File: config.mk
export PLATFORM = ihp-sg13g2
export DESIGN_NAME = reg_writeback
export DESIGN_NICKNAME = d
export VERILOG_FILES = /design/src/rtl/reg_writeback.sv
export SDC_FILE = /design/constraint.sdc
export NUM_CORES = 1
export LEC_CHECK = 0
export ABC_AREA = 1
export BUFFER_PORTS_ARGS = -buffer_cell sg13g2_buf_4
export CORE_MARGIN = 30
export CORE_UTILIZATION = 50
export CTS_BUF_LIST = sg13g2_buf_4 sg13g2_buf_8 sg13g2_buf_16
export CTS_CLUSTER_DIAMETER = 200
export DETAILED_ROUTE_END_ITERATION = 8
export PLACE_DENSITY = 0.78
export SYNTH_ARGS = -nofsm -noshare
export SYNTH_HDL_FRONTEND = slang
export SYNTH_SLANG_ARGS = --single-unit
File: constraint.sdc
create_clock -name CLK -period 1.6 [get_ports CLK]
set_input_delay 0.24 -clock CLK [delete_from_list [all_inputs] [get_ports CLK]]
set_output_delay 0.24 -clock CLK [all_outputs]
set_load 0.03 [all_outputs]
File: src/rtl/reg_writeback.sv
// Write-back stage: lines the latched rd/funct up with the ALU result one clock
// later and drives the register file write port, forwarding hints and a retire counter.
module reg_writeback #(
    parameter int WARMUP     = 2,
    parameter int MAX_RETIRE = 0,
    parameter int CNT_W      = 16
) (
    input  logic             CLK,
    input  logic             RESET,
    input  logic             IssueValid,
    input  logic [4:0]       WriteReg,
    input  logic [5:0]       FuncCode,
    input  logic [31:0]      ALUOut,
    input  logic             Stall,
    input  logic [4:0]       ReadReg1,
    input  logic [4:0]       ReadReg2,
    output logic             RegWrite,
    output logic [4:0]       WB_Reg,
    output logic [31:0]      WriteData,
    output logic             FwdA,
    output logic             FwdB,
    output logic             Illegal,
    output logic [CNT_W-1:0] RetireCount,
    output logic             Halted
);

    localparam int WC_W    = (WARMUP < 1) ? 1 : $clog2(WARMUP + 1);
    localparam int N_LEGAL = 6;
    localparam logic [CNT_W-1:0] MAX_CNT = CNT_W'(MAX_RETIRE);
    // add, sub, and, or, nor, slt
    localparam logic [6*N_LEGAL-1:0] LEGAL_LIST =
        {6'd42, 6'd39, 6'd37, 6'd36, 6'd34, 6'd32};

    typedef enum logic [1:0] {WARM, RUN, HALT} state_t;

    state_t            state_reg, state_next;
    logic [WC_W-1:0]   warm_cnt_reg, warm_cnt_next;
    logic [31:0]       warm_inc;

    logic              s1_valid_reg, s1_valid_next;
    logic [4:0]        s1_rd_reg, s1_rd_next;
    logic [5:0]        s1_funct_reg, s1_funct_next;

    logic              reg_write_reg, reg_write_next;
    logic [4:0]        wb_reg_reg, wb_reg_next;
    logic [31:0]       write_data_reg, write_data_next;
    logic              illegal_reg, illegal_next;
    logic [CNT_W-1:0]  retire_cnt_reg, retire_cnt_next;
    logic [CNT_W-1:0]  retire_inc;

    logic [N_LEGAL-1:0] legal_hit;
    logic               legal;
    logic               advance;
    logic               commit;
    logic               do_write;
    logic               halt_hit;

    genvar gi;
    generate
        for (gi = 0; gi < N_LEGAL; gi++) begin : g_legal
            assign legal_hit[gi] = (s1_funct_reg == LEGAL_LIST[gi*6 +: 6]);
        end
    endgenerate

    assign legal      = |legal_hit;
    assign advance    = (state_reg == RUN) && !Stall;
    assign commit     = advance && s1_valid_reg;
    assign do_write   = commit && legal && (s1_rd_reg != 5'd0);
    assign retire_inc = retire_cnt_reg + {{(CNT_W-1){1'b0}}, 1'b1};
    assign halt_hit   = (MAX_RETIRE != 0) && do_write && (retire_inc == MAX_CNT);
    assign warm_inc   = 32'(warm_cnt_reg) + 32'd1;

    // ------------------------------------------------------------------
    // Control FSM
    // ------------------------------------------------------------------
    always_comb begin
        state_next    = state_reg;
        warm_cnt_next = warm_cnt_reg;
        case (state_reg)
            WARM: begin
                warm_cnt_next = WC_W'(warm_inc);
                if (warm_inc >= 32'(WARMUP)) begin
                    state_next = RUN;
                end
            end
            RUN: begin
                if (halt_hit) begin
                    state_next = HALT;
                end
            end
            HALT: begin
                state_next = HALT;
            end
            default: begin
                state_next = WARM;
            end
        endcase
    end

    always_ff @(posedge CLK or negedge RESET) begin
        if (!RESET) begin
            state_reg    <= WARM;
            warm_cnt_reg <= '0;
        end else begin
            state_reg    <= state_next;
            warm_cnt_reg <= warm_cnt_next;
        end
    end

    // ------------------------------------------------------------------
    // Stage 1 latch and commit
    // ------------------------------------------------------------------
    always_comb begin
        s1_valid_next   = s1_valid_reg;
        s1_rd_next      = s1_rd_reg;
        s1_funct_next   = s1_funct_reg;
        reg_write_next  = 1'b0;
        illegal_next    = 1'b0;
        wb_reg_next     = wb_reg_reg;
        write_data_next = write_data_reg;
        retire_cnt_next = retire_cnt_reg;

        // Stall or a non-RUN state leaves s1 untouched so a held entry survives
        if (advance) begin
            s1_valid_next = IssueValid;
            s1_rd_next    = WriteReg;
            s1_funct_next = FuncCode;
        end

        if (commit) begin
            reg_write_next  = do_write;
            wb_reg_next     = s1_rd_reg;
            write_data_next = ALUOut;
            illegal_next    = !legal;
            if (do_write) begin
                retire_cnt_next = retire_inc;
            end
        end
    end

    always_ff @(posedge CLK or negedge RESET) begin
        if (!RESET) begin
            s1_valid_reg   <= 1'b0;
            s1_rd_reg      <= 5'd0;
            s1_funct_reg   <= 6'd0;
            reg_write_reg  <= 1'b0;
            wb_reg_reg     <= 5'd0;
            write_data_reg <= 32'd0;
            illegal_reg    <= 1'b0;
            retire_cnt_reg <= '0;
        end else begin
            s1_valid_reg   <= s1_valid_next;
            s1_rd_reg      <= s1_rd_next;
            s1_funct_reg   <= s1_funct_next;
            reg_write_reg  <= reg_write_next;
            wb_reg_reg     <= wb_reg_next;
            write_data_reg <= write_data_next;
            illegal_reg    <= illegal_next;
            retire_cnt_reg <= retire_cnt_next;
        end
    end

    // ------------------------------------------------------------------
    // Outputs
    // ------------------------------------------------------------------
    assign RegWrite    = reg_write_reg;
    assign WB_Reg      = wb_reg_reg;
    assign WriteData   = write_data_reg;
    assign Illegal     = illegal_reg;
    assign RetireCount = retire_cnt_reg;
    assign Halted      = (state_reg == HALT);

    assign FwdA = reg_write_reg && (wb_reg_reg != 5'd0) && (wb_reg_reg == ReadReg1);
    assign FwdB = reg_write_reg && (wb_reg_reg != 5'd0) && (wb_reg_reg == ReadReg2);

endmodule
# Word-level counts from Yosys, hierarchy flattened
# Cells that the tools add are included.
dict set report word_totals {
  ff_bits 71
  elab_cells 44
  in_bits 57
  out_inout_bits 58
}
dict set report classes {
  magnitude_cmp 1
  add_sub_neg 2
  n_eq_ne 11
  muxes 4
  bitwise 1
  n_reduce_logical 15
}
# operator n
set op_table {}
lappend op_table {{== test 6 bit, second input constant} 6}
lappend op_table {{adder 16 x 1 -> 16 bit, second input constant} 1}
lappend op_table {{== test 5 bit} 2}
lappend op_table {{nonzero test 5 bit} 2}
lappend op_table {{logical AND 1 bit} 7}
lappend op_table {{case mux 2 bit (3 select lines)} 1}
lappend op_table {{OR reduction 6 bit} 1}
lappend op_table {{AND reduction 2 bit} 2}
lappend op_table {{adder 2 x 1 -> 3 bit, second input constant} 1}
lappend op_table {{>= comparator 3 x 2 -> 1 bit, second input constant} 1}
lappend op_table {{== test 2 x 1 -> 1 bit, second input constant} 1}
lappend op_table {{== test 2 bit, second input constant} 1}
lappend op_table {{zero test 1 bit} 2}
lappend op_table {{zero test 2 bit} 1}
lappend op_table {{two-way mux 1 bit} 2}
lappend op_table {{two-way mux 2 bit} 1}
lappend op_table {{!= test 2 bit, second input constant} 1}
lappend op_table {{inverter 1 bit} 1}

# Logic depth before layout (Yosys ltp)
# Gate-level depths: netlist (run 1).
dict set report logic_depth {
  ltp_word 6
  depth_mapped 11
  ltp_nobuf 9
}

# Least setup slack after synthesis (run 1)
# No wires, ideal clock.
dict set report synth_path {
  path_kind {reg-to-reg}
  from {reg retire_cnt_reg[0] (netlist: RetireCount[0])}
  to {reg retire_cnt_reg[15] (netlist: RetireCount[15])}
  setup_ns 0.126
  synth_period_minus_slack_ns 1.280
  path_buffers 0
  setup_slack_ns 0.320
  stages_incl_launch_ff 9
  required_ns 1.474
  arrival_time_ns 1.155
  path_cell_list {dfrbpq_1 > nand2_1 > nor2_1 > nand4_1 > nor3_2 > nand3_1 > nor3_1 > nand3_1 > xnor2_1}
}
dict set report synth_between {
  elab_chain_len 1
}
# element line
set synth_lines {}
lappend synth_lines {{start: declaration} 48} ;# logic [CNT_W-1:0] retire_cnt_reg, retire_cnt_next;
lappend synth_lines {{start signal: assignment} 159} ;# retire_cnt_reg <= retire_cnt_next;
lappend synth_lines {{adder 16 x 1 -> 16 bit} 69} ;# assign retire_inc = retire_cnt_reg + {{(CNT_W-1){1'b0}}, 1'b1};
# No other way between the ends.
# A chain may end at the register's enable or synchronous reset.

# Worst setup path after layout (run 1)
dict set report layout_path {
  from {reg wb_reg_reg[0] (netlist: WB_Reg[0])}
  to {out FwdA}
}
dict set report layout_between {
  elab_chain_len 3
  elab_cells_between_ends 4
  classes_between {eq/ne (1); reduce/logical (3)}
}
# element line
set layout_lines {}
lappend layout_lines {{start: declaration} 45} ;# logic [4:0] wb_reg_reg, wb_reg_next;
lappend layout_lines {{start signal: assignment} 156} ;# wb_reg_reg <= wb_reg_next;
lappend layout_lines {{nonzero test 5 bit} 173} ;# assign FwdA = reg_write_reg && (wb_reg_reg != 5'd0) && (wb_reg_reg == ReadReg1);
lappend layout_lines {{logical AND 1 bit} 173}
lappend layout_lines {{logical AND 1 bit (*)} 173}
lappend layout_lines {{end: declaration} 20} ;# output logic FwdA,
# Every way passes the cells marked *; elsewhere a longest branch is shown, timed or not.

==> results of run 1 <==
## cell usage after synthesis, types with 3 or more instances
library cell | number | share of area (%)
sg13g2_dfrbpq_1 | 71 | 65
sg13g2_mux2_1 | 35 | 12
sg13g2_nand2_1 | 28 | 3.8
sg13g2_inv_1 | 19 | 1.9
sg13g2_xnor2_1 | 19 | 5.1
sg13g2_o21ai_1 | 16 | 2.7
sg13g2_nor2_1 | 8 | 1.1
sg13g2_nand3_1 | 7 | 1.2
sg13g2_xor2_1 | 7 | 1.9
sg13g2_buf_1 | 6 | 0.81
sg13g2_nor2b_1 | 4 | 0.68
sg13g2_nor3_1 | 3 | 0.51
sg13g2_nor4_1 | 3 | 0.61
## worst reg2reg max path, stage delays in order, from the launching register on
cell	delay [ns]
sg13g2_dfrbpq_1	0.25
sg13g2_nand2_1	0.08
sg13g2_nor2_1	0.11
sg13g2_nand4_1	0.17
sg13g2_nor3_2	0.16
sg13g2_nand3_1	0.13
sg13g2_nor3_1	0.15
sg13g2_nand3_1	0.12
sg13g2_xnor2_1	0.10
## power breakdown
part / switching [mW] / total, mW / internal, mW
sequential: 0.119 / 2.78 / 2.66
combinational: 0.432 / 0.901 / 0.469
clock: 0.607 / 2.15 / 1.54
total: 1.16 / 5.83 / 4.67
## metrics by stage
stage | power, mW | area, µm² | worst slack [ns]
after floorplan | 3.16 | 5370 | 0.320
after global placement | 3.60 | 7120 | 0.271
after detailed placement | 3.61 | 7120 | 0.251
after CTS | 5.83 | 8640 | 0.0227
after global routing | 6.01 | 8670 | 0.0000321
final | 5.83 | 8670 | 0.0841
## cells by family after synthesis
group | after synthesis
XOR/XNOR | 26
AO/OA/AOI/OAI | 20
flip-flops | 71
buffers and inverters | 27
AND/OR/NAND/NOR | 60
multiplexers | 35
## final cells by class
type                            count  area, µm²
Sequential cell                    71       3480
Timing Repair Buffer              181       2550
Fill cell                         339       1870
Multi-Input combinational cell    141       1740
Clock buffer                       17        740
Inverter                           19        103
Clock inverter                      9       49.0
## per-layer routing
| metal | vias to the layer above | part of all wire (%) | routed length [µm] | track usage, % |
|---|---|---|---|---|
| Metal2 | 1134 | 52 | 7050 | 17.2 |
| Metal3 | 16 | 48 | 6550 | 11.8 |
| Metal5 | - | 0 | 0 | 0 |
| Metal4 | 0 | 0.37 | 51 | 0 |
| Metal1 | 1243 | - | - | - |
## timing repair
item / 4_1_cts / 5_1_grt
gates resized for setup: 0 / 3
setup endpoints to repair: 0 / 2
hold endpoints to repair: 49 / 0
hold buffers: 45 / 0
## how the worst max path moves through the flow
stage,cells after the start,end,slack [ns],from
3_3_place_gp,8,RetireCount[15]$_DFFE_PN0P_,0.27,RetireCount[0]$_DFFE_PN0P_
4_1_cts,4,FwdA,0.02,WB_Reg[0]$_DFFE_PN0P_
2_1_floorplan,8,RetireCount[15]$_DFFE_PN0P_,0.32,RetireCount[0]$_DFFE_PN0P_
6_report,4,FwdA,0.08,WB_Reg[0]$_DFFE_PN0P_
5_1_grt,4,FwdA,0.00003,WB_Reg[4]$_DFFE_PN0P_
3_5_place_dp,9,RetireCount[15]$_DFFE_PN0P_,0.25,Stall
==> metrics list, run 1 <==
* Status: complete, but fails checks
- The checks that failed: max-fanout violations.
* Net count reported at finish: 488
* CP cell instances: xnor2_1, nand3_1, nor4_2, buf_4
- Proportion of layout cells with a drive suffix above 1: approximately a third
- The number of max-fanout violations in the final report came to 1.
* Area of the placeable core: 10500 µm²
* Slowest CP cell: sg13g2_dfrbpq_1
- The floorplan step defined a die boundary enclosing 26800 µm².
* Fraction of the cycle the final worst path needs: a little over nine tenths
- Placer's final routability congestion estimate: 0.587
- For this run, design rule violations remaining after detail routing come to 0.
- Summed over all failing endpoints, the final setup total negative slack is 0 ns.
* Cells after Synth: 239
* Final hold violation count: 0
- The setup check on the worst reg-to-reg path leaves a slack of roughly 0.23 ns.
- Final critical delay including setup and external delays: 1.52 ns
- The worst hold path begins at Stall.
- Max-cap check violation count: 0
- Global-route usage over all layers: roughly 7.1%
* Total placed cells including tap cells: 367
- In this run the remaining antenna-violating nets after routing total 0.
* Final cell count without fillers: 438
- Summed over all nets, the half-perimeter wirelength after detailed placement is 9920 µm.
- Antenna violations before repair: 0
- In this run the critical register-to-register path is launched from RetireCount[0]$_DFFE_PN0P_.
- The design received a total of 0 well taps at floorplan.
* Later-pin clock latency in the skew report: ~0.46 ns
- The first global-routing pass estimated 20200 µm of wire.
* Cell area after synthesis: 5370 µm²
* Clock transition time at the flip-flop clock pins of the worst setup and hold paths: ~0.030 ns
* Max incr delay on CP: 0.25 ns
* Register-to-Register Path Depth: 8
- Hold is met by between 0.15 and 0.2 ns.
- After detailed routing, the total wire length is 13700 µm.
- CTS sink count: approximately 70
- Category of cells accounting for the largest share of critical-path delay: simple AND/OR/NAND/NOR gates
- Sequential cell area fraction in the yosys report: roughly two thirds
- Path class of the lowest-slack min-delay path: input pin to register
- Power density relative to cell area: slightly below 700 nW/µm²
- Number of vias per cell after detailed routing: 5.46
- Count of input and output buffers: roughly 110
* H-Tree Depth: 4
- IR analysis of the VDD net gives a maximum drop of 6.88 mV.
- The worst setup path is launched from a register.
- At the pin with the least slew margin, the transition time is 0.331 ns.
- The most used flip-flop cell after synthesis is sg13g2_dfrbpq_1.
- Count of pins over their slew limit: 0
* Achievable clock frequency: 0.660 GHz
- The analysis attributes to cell leakage a power of 219 nW.
* Starting utilization of the core area: 51.0%
- Post-CTS setup-driven buffer insertion count: 0
* Largest net degree at the start of global routing: 17
* Number of distinct standard cells referenced by the synthesized netlist: 22
* Data arrival time of the worst path: between 1 and 1.5 ns
- Depth of the worst hold-timing path: 5
- The library cell used most frequently in the layout, excluding fill and tap cells, is sg13g2_buf_4.
* Buffers & Inverters on Critical Path: 1
* Endpoints failing setup: 0
- Number of I/O pins: 115
* Bufs on Longest Clock Path: 2
- Clock tree from TritonCTS: done
* Maximum fanout count along the critical path: 5
* Per-instance average area after synthesis: 22.5 µm²
* Max reg flops: 32
- The die is 164 µm wide.
* Setup Skew: approximately 0.016 ns
- Core occupancy in the finished layout: 82.3%
- Data on the critical path is required at its endpoint by 1.36 ns.
- In this run, the number of DRC markers left after iteration 0 of detailed routing was roughly 110.
* Via count: 2393
* Xor-xnor portion of the synthesized cell area: 7.02%
- Cell chosen for the clock root: sg13g2_buf_4
- Measured against its own limit, the worst slew margin works out to 86.8%.
* Number of detailed-route iterations in the first pass: 4
* Number of nets produced by synthesis: 296
- Compared with the post-synthesis result, the final layout area differs by 61.3%.
- By area, the combinational part of the netlist is dominated by multiplexers.
- Compound-Gate Fraction of Synth Area: 3.58%
* #FFs+latches synth: 71
- Crit. End Element: primary output
- Clock buffer count from CTS: 17
- The initialized floorplan defines 27 standard-cell rows.
- Measured along the y axis, the die boundary spans 164 µm.
* Antenna diodes: 0
- Critical setup path kind: register to primary output
* Yosys warning count: 1
- After global routing the overflow that remains totals 0.
* Number of global-route vias before repair: 2637
- The endpoint identified for the worst register-to-register timing path is RetireCount[15]$_DFFE_PN0P_.
- Measured against the total synthesized area, the mux share comes to between 10% and 20%.
* Simple-Gate Fraction of Synth Area: a little under a tenth
- After detailed routing, the average wire length per cell comes to 31.2 µm.
- The path with the worst hold slack has its endpoint at s1_funct_reg[4]$_DFFE_PN0P_.
- In the layout the commonest cells are 115 x sg13g2_buf_4, 70 x sg13g2_dfrbpq_1, 45 x sg13g2_dlygate4sd3_1.
* Unrepaired setup endpoints after global routing: false
No activity file was read; power rests on OpenSTA's default activity.
==> run 2: changes to the inputs <==
CORE_UTILIZATION = 54   (was 50)
PLACE_DENSITY = 0.84   (was 0.78)
clock period = 1.75 ns   (was 1.6 ns; I/O delays follow)
==> metrics list, run 2 (synthesized netlist as in run 1, its figures left out) <==
* Number of max-fanout violations in the final report: 1
- IR Drop Worst-Case VDD: ~7.6 mV
- In this run the critical register-to-register path is captured at WriteData[15]$_DFFE_PN0P_.
* Count of input and output buffers: 114
- Summed over all cells, the static leakage comes to 183 nW.
- Antenna diodes: 0
* Via count: 2607
* Area of the placeable core: 9770 µm²
* Sw Pwr: 1.15 mW
- TritonCTS created 17 clock buffers.
- Final critical delay including setup and external delays: 1.66 ns
* H-Tree Depth: 4
- The worst setup path is launched from a register.
- The startpoint identified for the worst register-to-register timing path is state_reg[0]$_DFFE_PN0P_.
- Unrepaired setup endpoints after global routing: false
- Max-cap violations in this run came to 0.
- For this configuration, the core starts out at a cell density of about 55%.
- At the pin with the least slew margin, the transition time is 0.333 ns.
* Achievable clock frequency: 0.603 GHz
- Slowest CP cell: sg13g2_dfrbpq_1
- Launch point of the worst hold path: ALUOut[4]
- In this run, post-CTS repair resized a total of 0 instances.
* Number of DRC violations after detailed routing: 0
* Fraction of power spent switching nets: 21.3%
- Proportion of layout cells with a drive suffix above 1: a little under a third
- Fraction of power consumed by combinational cells: 15.7%
- Total half-perimeter wirelength after legalization and detailed placement: 10300 µm
- After global routing the overflow that remains totals 0.
- The number of antenna violations at the first check in global routing came to 0.
- Of the total power, the clock network draws 37.2%.
- Cell internal power was estimated by the tool at 4.27 mW.
* Status: complete, but fails checks
- By startpoint and endpoint, the worst setup path is classified as register to primary output.
* Power density relative to cell area: around 630 nW/µm²
- After the first detailed-routing iteration, the DRC count stood at 148.
- The die covers 25500 µm².
- The number of pins exceeding their max-slew limit in the final report is 0.
- Maximum fanout count along the critical path: 5
* Later-pin clock latency in the skew report: 0.46 ns
- Dividing the detail-routed via count by the number of cells gives about 6.0.
- The worst hold path terminates at WriteData[4]$_DFFE_PN0P_.
* Crit. End Element: primary output
* Worst hold slack: 0.0181 ns
* Post-DRT Antenna Nets: 0
- Register-to-Register Path Depth: 7
- Data on the critical path arrives at its endpoint at about 1.4 ns.
- Clock tree from TritonCTS: done
- Floorplan die height: 160 µm
* CP cell instances: xnor2_1, nand3_1, nor4_1, buf_4
* Routed wire per std cell: 38.3 µm
- The pre-antenna-repair detailed-routing pass consisted of 4 iterations.
* Rel. slew slack: 86.7%
- Bufs on Longest Clock Path: 2
- 115 I/O pins were placed.
* Failing checks: max-fanout violations
- Entering global routing, the biggest net connects 17 pins.
* Die width: around 160 µm
* Category of cells accounting for the largest share of critical-path delay: simple AND/OR/NAND/NOR gates
- From synthesis to final layout, the design area changed by 60.3%.
- In this design, the stage delay of the slowest critical-path cell is around 0.26 ns.
* WL final: around 17000 µm
- In the layout the commonest cells are 115 x sg13g2_buf_4, 71 x sg13g2_dfrbpq_1, 43 x sg13g2_dlygate4sd3_1.
- The min-delay analysis places its worst path in the category input pin to register.
- At the worst endpoint, the required time is 1.49 ns.
- The design received a total of 0 well taps at floorplan.
- Global-route usage over all layers: 8.32%
* Net count reported at finish: 487
* Share of total power in sequential cells: a little under half
- Buffers & Inverters on Critical Path: 1
* Number of global-route vias before repair: 2700
- After layout, the worst path uses 94.7% of the clock period.
* Endpoints failing setup: 0
- Max reg flops: 32
- Post-route setup TNS: 0 ns
- Final hold violation count: 0
- Most common library cell in the layout ignoring fill and taps: sg13g2_buf_4
- Placer's final routability congestion estimate: between 0.5 and 0.6
* Cell chosen for the clock root: sg13g2_buf_4
* Setup Skew: 0.00498 ns
- Core Rows: 26
- Depth of the worst hold-timing path: 2
- The first global-routing pass estimated 22600 µm of wire.
* Clock transition time at the flip-flop clock pins of the worst setup and hold paths: 0.04 ns
- CTS saw 71 sinks.
- For flop-to-flop paths, the worst setup slack is 0.27 ns.
-- run 2: cell types whose count changed in the layout (fill, tap and decap cells not counted) --
cell,previous run,this run
sg13g2_buf_2,2,0
sg13g2_nor4_2,2,0
sg13g2_buf_1,20,23
sg13g2_dlygate4sd3_1,45,43
sg13g2_dfrbpq_2,1,0
sg13g2_nor4_1,1,3
sg13g2_dfrbpq_1,70,71
-- run 2: worst max path at each step --
stage	from	end	slack [ns]	cells past startpoint
6_report	WB_Reg[0]$_DFFE_PN0P_	FwdB	0.09	4
5_1_grt	WB_Reg[0]$_DFFE_PN0P_	FwdB	0.02	4
4_1_cts	WB_Reg[0]$_DFFE_PN0P_	FwdA	0.12	4
3_5_place_dp	Stall	WriteData[19]$_DFFE_PN0P_	0.30	7
3_3_place_gp	Stall	WriteData[18]$_DFFE_PN0P_	0.34	7
2_1_floorplan	RetireCount[0]$_DFFE_PN0P_	RetireCount[15]$_DFFE_PN0P_	0.47	8
-- run 2: per-stage QoR --
stage | instance area (µm²) | setup slack (ns) | std cells | power [mW] | util [%]
2_1_floorplan | 5370 | 0.470 | 239 | 2.89 | -
3_3_place_gp | 7120 | 0.337 | 368 | 3.29 | 72.9
3_5_place_dp | 7120 | 0.298 | 368 | 3.31 | 72.9
4_1_cts | 8530 | 0.120 | 432 | 5.36 | 87.4
5_1_grt | 8610 | 0.0168 | 437 | 5.55 | 88.2
6_report | 8610 | 0.0923 | 437 | 5.42 | 88.2
-- run 2: metal layers --
metal | vias up | track usage [%] | wire length [µm]
Metal1 | 1242 | - | -
Metal3 | 48 | 13.3 | 7680
Metal4 | 0 | 0.0349 | 374
Metal5 | - | 0 | 0
Metal2 | 1317 | 20.7 | 8660
-- run 2: timing repair --
action | in CTS | in global routing
setup endpoints to repair | 0 | 0
hold endpoints to repair | 38 | 5
setup buffers | 0 | 0
hold buffers | 38 | 5
-- run 2: final cells by class --
type / instances / area, µm²
sequential: 71 / 3480
clock inverter: 9 / 49.0
timing repair buffer: 180 / 2520
multi-input combinational: 141 / 1720
inverter: 19 / 103
clock buffer: 17 / 740
fill: 230 / 1150
-- run 2: power groups by stage --
stage	clock [mW]	combinational, mW	sequential [mW]
final	2.02	0.850	2.56
after global routing	2.09	0.891	2.57
after CTS	2.00	0.821	2.54
after detailed placement	0	0.751	2.56
after global placement	0	0.735	2.55
after floorplan	0	0.183	2.71
==> run 3: changes to the inputs <==
CORE_UTILIZATION = 30   (was 54)
PLACE_DENSITY = 0.5   (was 0.84)
==> metrics list, run 3 (synthesized netlist as in run 1, its figures left out) <==
- The floorplan has 35 rows.
* Depth of the worst hold-timing path: 5
- Final critical delay including setup and external delays: 1.51 ns
- Total half-perimeter wirelength after legalization and detailed placement: 10100 µm
* Max-cap check violation count: 0
* Setup Skew: 0.00567 ns
- Starting utilization of the core area: 30.4%
* Unrepaired setup endpoints after global routing: false
- The first global-routing pass estimated 19100 µm of wire.
* Cell chosen for the clock root: sg13g2_buf_4
* Number of well taps: 0
- The die covers 37600 µm².
* Growth of design area from synthesis to finish: 61.0%
* P_leak: 653 nW
* Endpoints failing setup: 0
- IR analysis of the VDD net gives a maximum drop of around 5.6 mV.
- Number of vias per cell after detailed routing: slightly above 5
* Highest-count cells in the layout ignoring fill and taps: 115 x sg13g2_buf_4, 71 x sg13g2_dfrbpq_1, 45 x sg13g2_dlygate4sd3_1
- Counting cells, the worst reg-to-reg path comes to 8.
- Buffers inserted during clock tree synthesis total 17.
* Largest net degree at the start of global routing: 17
- Antenna violations before repair: 0
- TritonCTS built the clock tree.
- In the finished design, the share of the clock period the worst path needs comes to between 80% and 90%.
* Tightest Pin Transition: 0.330 ns
- The net count of the finished layout is 490.
- The checks that failed: max-fanout violations.
- The register with the most flip-flops in the layout has 32 of them.
- The die is 194 µm wide.
- Data arrival time of the worst path: 1.25 ns
- Number of detailed-route iterations in the first pass: 4
- Along the worst path, the maximum fanout reaches 5.
* WL final: 12700 µm
- Measured against its own limit, the worst slew margin works out to 86.8%.
* Clock transition time at the flip-flop clock pins of the worst setup and hold paths: 0.04 ns
* Hold worst-path end: s1_rd_reg[1]$_DFFE_PN0P_
- Register-to-register setup slack: roughly 0.33 ns
- Critical setup path kind: register to primary output
- The number of global-route vias before repair came to about 2600.
- Antenna diodes: 0
- For this design, the sink count on the clock tree is 71.
- In this run the post-CTS setup repair buffer count came out at 0.
- Later-pin clock latency in the skew report: 0.46 ns
- In the routed design, unresolved DRC markers number 0.
- The worst register-to-register path begins at RetireCount[0]$_DFFE_PN0P_.
* Required arrival time at the worst endpoint: 1.49 ns
- Remaining global-route overflow: 0
- Static timing analysis puts the maximum clock frequency at 0.663 GHz.
- Core occupancy in the finished layout: 49.0%
- Of the cells placed in the final design, the portion with a size suffix greater than 1 is 30.9%.
- Reg-to-reg critical path endpoint: RetireCount[15]$_DFFE_PN0P_
- In this run the power density over the cells is between 600 and 700 nW/µm².
* Post-route setup TNS: 0 ns
- The startpoint identified for the worst hold timing path is Stall.
* Via count: 2274
- Pin placement for this block handled 115 I/O pins.
- The first routing iteration left 71 violations.
* Post-DRT Antenna Nets: 0
- STA classifies the critical path endpoint as a primary output.
- Buffers placed on the I/O ports in this run total 114.
* H-Tree Depth: 4
- At the end of routability-driven placement, the weighted congestion stood at 0.566.
- The number of pins exceeding their max-slew limit in the final report came to 0.
* Most common library cell in the layout ignoring fill and taps: sg13g2_buf_4
* Status: complete, but fails checks
- STA classifies the critical path startpoint as a register.
- Global-route usage over all layers: 4.75%
* Area of the placeable core: 17700 µm²
* Path class of the lowest-slack min-delay path: input pin to register
* Count of filler cells inserted in the layout: 959
- The final-report hold violation count came to 0.
- Bufs on Longest Clock Path: 2
* Floorplan die height: 194 µm
- The number of max-fanout violations in the final report is 1.
* Routed wire per std cell: 28.9 µm
-- run 3: cell count changes in the layout (fill, tap and decap cells not counted), sizes merged --
| cell | change |
|---|---|
| dlygate4sd3 | +2 |
| buf | +1 |
-- run 3: timing repair --
action | 4_1_cts | 5_1_grt
hold buffers | 45 | 0
hold endpoints to repair | 45 | 0
resized for setup | 0 | 0
-- run 3: how the worst max path moves through the flow --
stage / startpoint / to / slack, ns / cells past startpoint
CTS: WB_Reg[3]$_DFFE_PN0P_ / FwdB / 0.21 / 4
floorplan: RetireCount[0]$_DFFE_PN0P_ / RetireCount[15]$_DFFE_PN0P_ / 0.47 / 8
finish: WB_Reg[3]$_DFFE_PN0P_ / FwdA / 0.24 / 4
detailed placement: Stall / WriteData[2]$_DFFE_PN0P_ / 0.27 / 7
global placement: Stall / WriteData[2]$_DFFE_PN0P_ / 0.29 / 7
global route: RetireCount[0]$_DFFE_PN0P_ / RetireCount[15]$_DFFE_PN0P_ / 0.11 / 8
-- run 3: metal layers --
metal / GRT usage (%) / vias to the layer above / routed length (µm)
Metal1: - / 1255 / -
Metal2: 11.3 / 1005 / 6660
Metal3: 8.04 / 14 / 6010
Metal4: 0 / 0 / 43
Metal5: 0 / - / 0
-- run 3: area by class of cell --
class / instances / area, µm² / area share [%]
clock buffer: 17 / 740 / 8.55
clock inverter: 9 / 49.0 / 0.566
inverter: 19 / 103 / 1.19
multi-input combinational: 141 / 1720 / 19.9
sequential: 71 / 3480 / 40.2
timing repair buffer: 183 / 2560 / 29.6
-- run 3: worst max-delay path, stage by stage, from the launching register on --
cell and delay, ns:
sg13g2_dfrbpq_1 0.25, sg13g2_xnor2_1 0.12, sg13g2_nand3_1 0.09, sg13g2_nor4_1 0.16
sg13g2_buf_4 0.16
-- run 3: where the power goes --
group	switching (mW)	internal (mW)	total, mW
combinational	0.370	0.428	0.798
sequential	0.0969	2.43	2.53
clock	0.568	1.41	1.98
total	1.03	4.27	5.31
-- run 3: per-stage QoR --
stage / hold slack (ns) / setup slack [ns] / std cells / power, mW / instance area, µm²
2_1_floorplan: 0.252 / 0.470 / 239 / 2.89 / 5370
3_3_place_gp: 0.271 / 0.294 / 369 / 3.30 / 7130
3_5_place_dp: 0.277 / 0.274 / 369 / 3.30 / 7130
4_1_cts: 0.138 / 0.212 / 440 / 5.37 / 8650
5_1_grt: 0.156 / 0.112 / 440 / 5.50 / 8650
6_report: 0.153 / 0.242 / 440 / 5.31 / 8650
